`src/rtl/dmem_byte_loader.sv`:
```
// Board-side data-memory writer: assembles a 32-bit word from four switch bytes,
// freezes the CPU through a hold handshake, writes once, then advances the address.
module dmem_byte_loader #(
    parameter int ADDR_W = 6,
    parameter int DATA_W = 32
) (
    input  logic              clk,
    input  logic              rst,
    input  logic              btn_byte,
    input  logic              btn_addr,
    input  logic [7:0]        sw_data,
    input  logic [ADDR_W-1:0] sw_addr,
    input  logic              hold_ack,
    output logic              hold_req,
    output logic              mem_we,
    output logic [ADDR_W-1:0] mem_addr,
    output logic [DATA_W-1:0] mem_wdata,
    output logic [1:0]        byte_cnt,
    output logic              busy
);

    typedef enum logic [1:0] {
        IDLE    = 2'd0,
        REQ     = 2'd1,
        WRITE   = 2'd2,
        RELEASE = 2'd3
    } state_t;

    state_t            state_reg, state_next;
    logic              byte_prev_reg, addr_prev_reg;
    logic [ADDR_W-1:0] addr_reg, addr_next;
    logic [DATA_W-1:0] wdata_reg, wdata_next;
    logic [1:0]        cnt_reg, cnt_next;
    logic              byte_edge, addr_edge;

    // Prev copies track the buttons in every state so a press made while busy
    // cannot resurface as an edge once the block returns to IDLE.
    assign byte_edge = btn_byte & ~byte_prev_reg;
    assign addr_edge = btn_addr & ~addr_prev_reg;

    always_ff @(posedge clk) begin
        if (rst) begin
            state_reg     <= IDLE;
            byte_prev_reg <= 1'b0;
            addr_prev_reg <= 1'b0;
            addr_reg      <= '0;
            wdata_reg     <= '0;
            cnt_reg       <= 2'd0;
        end else begin
            state_reg     <= state_next;
            byte_prev_reg <= btn_byte;
            addr_prev_reg <= btn_addr;
            addr_reg      <= addr_next;
            wdata_reg     <= wdata_next;
            cnt_reg       <= cnt_next;
        end
    end

    always_comb begin
        state_next = state_reg;
        addr_next  = addr_reg;
        wdata_next = wdata_reg;
        cnt_next   = cnt_reg;
        case (state_reg)
            IDLE: begin
                // Address load has priority; a simultaneous byte is dropped.
                if (addr_edge) begin
                    addr_next = sw_addr;
                    cnt_next  = 2'd0;
                end else if (byte_edge) begin
                    wdata_next = {wdata_reg[DATA_W-9:0], sw_data};
                    if (cnt_reg == 2'd3) begin
                        cnt_next   = 2'd0;
                        state_next = REQ;
                    end else begin
                        cnt_next = cnt_reg + 2'd1;
                    end
                end
            end
            REQ: begin
                if (hold_ack) state_next = WRITE;
            end
            WRITE: begin
                state_next = RELEASE;
            end
            RELEASE: begin
                if (!hold_ack) begin
                    addr_next  = addr_reg + ADDR_W'(1);
                    state_next = IDLE;
                end
            end
            default: state_next = IDLE;
        endcase
    end

    assign hold_req  = (state_reg == REQ) || (state_reg == WRITE);
    assign mem_we    = (state_reg == WRITE);
    assign busy      = (state_reg != IDLE);
    assign mem_addr  = addr_reg;
    assign mem_wdata = wdata_reg;
    assign byte_cnt  = cnt_reg;

endmodule

```
`config.mk`:
```
export PLATFORM = asap7
export DESIGN_NAME = dmem_byte_loader
export DESIGN_NICKNAME = d
export VERILOG_FILES = /design/src/rtl/dmem_byte_loader.sv
export SDC_FILE = /design/constraint.sdc
export NUM_CORES = 1
export LEC_CHECK = 0
export ABC_AREA = 0
export ABC_CLOCK_PERIOD_IN_PS = 555
export BUFFER_PORTS_ARGS = -buffer_cell BUFx4_ASAP7_75t_R
export CAP_MARGIN = 20
export CELL_PAD_IN_SITES_DETAIL_PLACEMENT = 1
export CELL_PAD_IN_SITES_GLOBAL_PLACEMENT = 1
export CORE_MARGIN = 1.5
export CORE_UTILIZATION = 42
export CORNER = TC
export DETAILED_ROUTE_END_ITERATION = 16
export GPL_TIMING_DRIVEN = 0
export HOLD_SLACK_MARGIN = 15.0
export PLACE_DENSITY_LB_ADDON = 0.1
export SLEW_MARGIN = 20
export SYNTH_ARGS = -nofsm -noshare
export SYNTH_HDL_FRONTEND = slang
export SYNTH_SLANG_ARGS = --single-unit
```
`constraint.sdc`:
```
# times in ps, capacitances in fF
create_clock -name clk -period 555 [get_ports clk]
set_clock_uncertainty 20 [all_clocks]
set_input_delay 83.25 -clock clk [delete_from_list [all_inputs] [get_ports clk]]
set_output_delay 83.25 -clock clk [all_outputs]
set_load 1 [all_outputs]
```
==> reports/results.tsv, run 1 <==
metric	value	unit
vias in the first global route	2088	
Ant. Diodes	0	
most frequent cells in the layout	BUFx4 (60), AO21x1 (44), DFFHQNx1 (44)	
setup violators final	0	
share of cells above drive strength 1	46.46	%
Fmax	3.333	GHz
io pins	62	
final wirelength	644	microns
Final Net Count	316	
CTS hold repair buffers	0	
Inserted Clock Buffers	5	
dpl hpwl	505	microns
Setup Buffers After CTS	0	
GRT Util Overall	6.151	%
Hold Slack	24.11	ps
Synth Register Bits	44	
CTS tree	built	
number of vias per cell	6.269	
pin count of the biggest net entering global routing	14	
synth top area cells	DFFHQNx1 (44%), OA211x2 (14%), AO21x1 (13%), INVx1 (6.3%), NAND2x1 (2.4%)	
M2 WL	286	microns
Syn Inst Count	230	
Initial Utilization	43.29	%
Root Driver	BUFx2	
Final Hold Fails	0	
later-pin clock latency in the skew report	55	ps
Net Count, Synth	249	
crit-path cells	BUFx6f -> INVx1 -> NOR2x1 -> BUFx4	
Crit. End Element	output pin	
Hold/Removal Path Class	input port to flop	
Post-Syn Area	29.16	sq um
endpoint of the worst hold path	mem_addr[3]	
outcome	finished clean	
post-synth top area share	44.00	%
worst hold start	rst	
count of pins over their slew limit	0	
Setup TNS	0	ps
htree depth	2	
clock sinks	44	
r2r setup slk	298	ps
cell area power density	5715	nW/um^2
sequential-to-total area share from yosys stat	44.00	%
DRT antenna net count	0	
peak supply drop	1.650	mV
min cycle time layout	300.1	ps
Startpoint Class	flop	
top sig layer	M5	
commonest non-fill, non-tap cell in the layout	BUFx4	
Initial DRT Pass Iterations	2	
Hold Path Stages	2	
Yosys cell types	25	
Lkg Pwr	37.72	nW
post-route cell area	38.04	sq um
Core ar.	67.36	sq um
Reg2Reg Depth	6	
GR Overflow Total	0	
post-cts sizing count	0	
Period Utilization, post-route	54.07	%
die height	11.33	microns
Die Area	128.4	sq um
# rows	30	
Slew HR	81.64	%
Clock Pin Slew Worst Setup and Hold Paths	40	ps
area delta synth->final	30.45	%
max cap viols	0	
DP Area	37.03	sq um
starting DRC count in detailed routing	71	
Slowest cell on crit path	DFFHQNx1	
Residual DRC	0	
Port Buf Inserts	60	
Die X	11.33	microns
critical path class	flop to output pin	
WL M3	280	microns
max FFs per register	32	
Max FO, Critical Path	7	
syn_area_per_cell	0.1268	sq um
R2R Path End	mem_wdata[11]	
worst slew pin tran	58.75	ps
routed wl M4	49	microns
Worst EP required	452	ps
clk buf depth	2	
WL/cell	1.804	microns
Placer Congestion	0.5058	
via count	2238	
first-pass GRT wire length	1001	microns
RSZ-0062 raised after global routing	no	
Synthesis Warnings	1	
WP data arrival	197	ps
Critical Path Max Stage Delay	60	ps
leading area contributor after synthesis	DFFHQNx1	
r2r startpoint	state_reg[1]	
## cell usage after synthesis
master,instances
XOR2x2,1
INVx1,42
AO21x1,44
NAND2x1,8
BUFx4f,1
OR2x2,1
AOI211x1,1
BUFx3,7
OR4x1,3
OA21x2,6
OA22x2,1
AND3x1,2
OAI22x1,1
OR2x6,1
OR3x1,5
NOR2x1,2
DFFHQNx1,44
AOI21x1,5
AND4x1,1
NAND2x2,2
BUFx6f,3
AND2x2,4
BUFx2,9
OA211x2,35
AO32x1,1
## stage by stage
step                      util, %  instances  total power, mW  setup WS, ps
after floorplan                 -        230           0.1388         305.2
after global placement      54.98        350           0.1567         266.7
after detailed placement    54.98        350           0.1572         266.0
after CTS                   56.47        357           0.2186         253.3
after global routing        56.47        357           0.2241         245.8
final                       56.47        357           0.2174         254.9
## routing by layer
metal | track usage (%) | vias up
M1 | - | 909
M2 | 13.99 | 1192
M3 | 11.12 | 105
M4 | 2.905 | 32
M5 | 2.178 | 0
M6 | 0 | 0
M7 | 0 | -
## worst max path at each step
stage / startpoint / end / slack (ps) / cells past startpoint
after floorplan: btn_byte / mem_wdata[26] / 305 / 5
after global placement: btn_addr / mem_wdata[4] / 267 / 6
after detailed placement: btn_addr / mem_wdata[23] / 266 / 6
after CTS: state_reg[1] / hold_req / 253 / 3
after global routing: state_reg[0] / mem_we / 246 / 4
final: state_reg[0] / mem_we / 255 / 4
## critical path: cells and delay by family (launching register included)
kind	cells	cell delay (ps)
flops	1	60
simple gates	1	15
buf+inv	3	67
## power by group
group | total [mW] | internal (mW) | switching [mW]
Sequential | 0.105 | 0.102 | 0.00281
Clock | 0.0649 | 0.0346 | 0.0303
Combinational | 0.0478 | 0.0279 | 0.0199
## layout make-up
type | count | area (sq um)
plain buffers | 20 | 1.823
clock buffers | 7 | 1.006
fillers | 489 | 29.32
inverters | 42 | 1.837
multi-input cells | 124 | 12.67
flip-flops and latches | 44 | 12.83
well taps | 60 | 1.750
repair buffers | 60 | 6.124
## kinds of logic (layout without fill, tap and decap cells)
family,after synthesis,after routing,share of synthesized area (%)
DFF,44,44,44.00
AOI/OAI and AO/OA,94,94,33.30
and+or+nand+nor,29,29,9.600
xor gates and xnor gates,1,1,0.5500
buffers and inverters,62,129,12.55
Power figures use the tool's default switching activity.
==> inputs of run 2 (changes only) <==
- ABC_AREA: 0 -> 1
- ABC_CLOCK_PERIOD_IN_PS: 555 -> 260
- CORE_UTILIZATION: 42 -> 37
- clock period: 555 -> 260 ps (I/O delays scaled with it)
==> run 2 against run 1 <==
Global-route usage shrank 0.31 points. Die area increased by 14%. Count of clock-buffer cells in the layout is 1 lower. Via count increased by 2.8%. Combinational power up 120%. Critical path depth up 1. Sequential power is 110% higher. Sequential cell count unchanged. Routed wire length increased by 3.3%. Core utilization shrank 2.4 points. Critical path type unchanged. Largest power group unchanged. Highest routed layer unchanged.
==> reports/results.tsv, run 2 <==
metric	value	unit	change
Die Area	145.9	sq um	+14%
Lkg Pwr	42.61	nW	+13%
# fillers	617		+26%
htree depth	2		unchanged
Slew HR	76.84	%	-4.8 points
CTS tree	built		
WP data arrival	198	ps	about the same
Slowest cell on crit path	DFFHQNx1		
max cap viols	0		unchanged
Critical Path Max Stage Delay	62	ps	+2 ps
cell area power density	10730	nW/um^2	+88%
GR Overflow Total	0		unchanged
critical path class	flop to output pin		
Startpoint Class	flop		
clock sinks	44		unchanged
Final Net Count	374		+18%
Initial DRT Pass Iterations	2		unchanged
total power draw	466.0	uW	+110%
later-pin clock latency in the skew report	57	ps	+3 ps
r2r setup slk	5	ps	-292 ps
peak supply drop	3.543	mV	+110%
Net Count, Synth	260		+4.4%
Ant. Diodes	0		unchanged
Synthesis Warnings	1		unchanged
crit-path cells	BUFx6f -> INVx5 -> NAND2x2 -> AND2x4 -> BUFx6f		
leading area contributor after synthesis	DFFHQNx1		
Crit. End Element	output pin		
Reg2Reg Depth	8		+2
Syn Inst Count	241		+4.8%
io pins	62		unchanged
RSZ-0062 raised after global routing	yes		
most frequent cells in the layout	BUFx4 (60), INVx1 (53), DFFHQNx1 (44)		
Post-Syn Area	30.50	sq um	+4.6%
Yosys cell types	25		unchanged
Die X	12.08	microns	+6.6%
via count	2300		+2.8%
worst hold start	sw_addr[2]		
top cells by count, synth	INVx1 (55), DFFHQNx1 (44), AOI21x1 (39)		
Initial Utilization	37.96	%	-5.3 points
WP buf/inv	3		unchanged
Hold/Removal Path Class	input port to flop		
Main synth FF type	DFFHQNx1		
r2r startpoint	state_reg[1]		
commonest non-fill, non-tap cell in the layout	BUFx4		
Max FO, Critical Path	4		-3
vias in the first global route	2415		+16%
setup violators final	0		unchanged
Hold Path Stages	5		+3
min cycle time layout	256.9	ps	
Synth Register Bits	44		unchanged
max FFs per register	32		unchanged
number of vias per cell	5.450		-13%
starting DRC count in detailed routing	46		-35%
area delta synth->final	42.45	%	
worst slew pin tran	74.10	ps	+15.34 ps
M2 WL	278	microns	-2.8%
die height	12.08	microns	+6.6%
WL/cell	1.576	microns	-13%
DRT antenna net count	0		unchanged
dpl hpwl	479.8	microns	-5.0%
Clock Pin Slew Worst Setup and Hold Paths	46	ps	+6 ps
syn_area_per_cell	0.1266	sq um	-0.18%
Core ar.	80.35	sq um	+19%
share of cells above drive strength 1	50.00	%	+3.5 points
fin util	54.07	%	-2.4 points
Port Buf Inserts	60		unchanged
Fmax	3.893	GHz	
Root Driver	BUFx2		
outcome	finished clean		
Period Utilization, post-route	98.80	%	
endpoint of the worst hold path	mem_addr[2]		
Inserted Clock Buffers	5		unchanged
most used cell, CP	BUFx6f		
Final Hold Fails	0		unchanged
pin count of the biggest net entering global routing	16		+2
Worst EP required	201	ps	-251 ps
final wirelength	665	microns	+3.3%
WL M3	303	microns	+8.2%
delay-heaviest family, CP	flip-flops		
top-count cell post-synth	INVx1		
Placer Congestion	0.5198		+2.8%
GRT Util Overall	5.841	%	-0.31 points
first-pass GRT wire length	1116	microns	+11%
clk buf depth	2		unchanged
Residual DRC	0		unchanged
R2R Path End	mem_wdata[22]		
synth top area cells	DFFHQNx1 (42%), AOI21x1 (15%), OA21x2 (12%), INVx1 (7.9%), NOR2x1 (3.4%)		
routed wl M4	46	microns	-6.1%
post-synth top area share	42.07	%	-1.9 points
ys async rst share	0	%	unchanged
count of pins over their slew limit	0		unchanged
sequential-to-total area share from yosys stat	42.07	%	-1.9 points
# rows	33		+10%
## run 2: cell count changes in the layout (fill, tap and decap cells not counted), sizes merged, moves of 6 or more
cell   delta
NOR2     +11
BUF      +40
AOI21    +34
OAI21     +6
INV      +15
OA211    -34
AO21     -38
OA21     +29
## run 2: report_power, final
group          total (mW)  internal [mW]  switching, mW
clock               0.135         0.0621         0.0729
sequential          0.225          0.216        0.00902
combinational       0.106         0.0606         0.0458
## run 2: how the worst max path moves through the flow
stage,startpoint,end,slack (ps),cells past startpoint
final,state_reg[0],hold_req,3,5
after global routing,state_reg[1],hold_req,-7,5
after CTS,state_reg[1],mem_we,0.005,4
after detailed placement,state_reg[0],mem_wdata[22],15,7
after global placement,btn_byte,mem_wdata[31],18,8
after floorplan,state_reg[0],mem_wdata[23],29,7
## run 2: through the flow
step	hold slack, ps	cell area, sq um	TNS (ps)	setup WS (ps)	instances
3_3_place_gp	47.42	38.55	0	17.76	367
4_1_cts	17.05	43.00	0	0.004940	419
5_1_grt	17.24	43.45	-38.50	-7.419	422
3_5_place_dp	46.75	38.55	0	15.11	367
6_report	19.38	43.45	0	3.128	422
2_1_floorplan	26.06	30.50	0	28.73	241
## run 2: final cells by class
type / count / area, sq um / share of cell area, %
multi-input cells: 128 / 13.68 / 31.48
flip-flops and latches: 44 / 12.83 / 29.53
repair buffers: 107 / 9.827 / 22.62
inverters: 55 / 2.508 / 5.772
well taps: 66 / 1.925 / 4.430
plain buffers: 14 / 1.691 / 3.893
clock buffers: 6 / 0.8019 / 1.846
clock inverters: 2 / 0.1895 / 0.4362
## run 2: logic make-up (layout without fill, tap and decap cells)
family	after synthesis	count (layout)	share of synthesized area (%)
and+or+nand+nor	39	39	12.52
DFF	44	44	42.07
buffers and inverters	69	184	13.29
xor gates and xnor gates	1	1	0.5258
AOI/OAI and AO/OA	88	88	31.60
## run 2: timing repair
item                                   CTS  global route
setup buffers                            7             2
hold buffers                            37             0
cloned                                   0             1
endpoints found under the hold margin   19             0
gates resized for setup                  9             7
pin swaps                                2             0
setup endpoints to repair                3            13
## run 2: layer usage
metal,up-vias,global-route usage (%),part of all wire [%]
M7,-,0,0
M2,1190,12.32,42
M4,39,2.419,6.9
M6,0,0,0
M1,981,-,-
M3,90,11.41,46
M5,0,2.409,5.4
## run 2: worst register-to-register path, delay by kind of cell (launching register included)
family          cells  stage delay, ps
compound gates      2              38
buf+inv             4              94
simple gates        2              33
flops               1              61
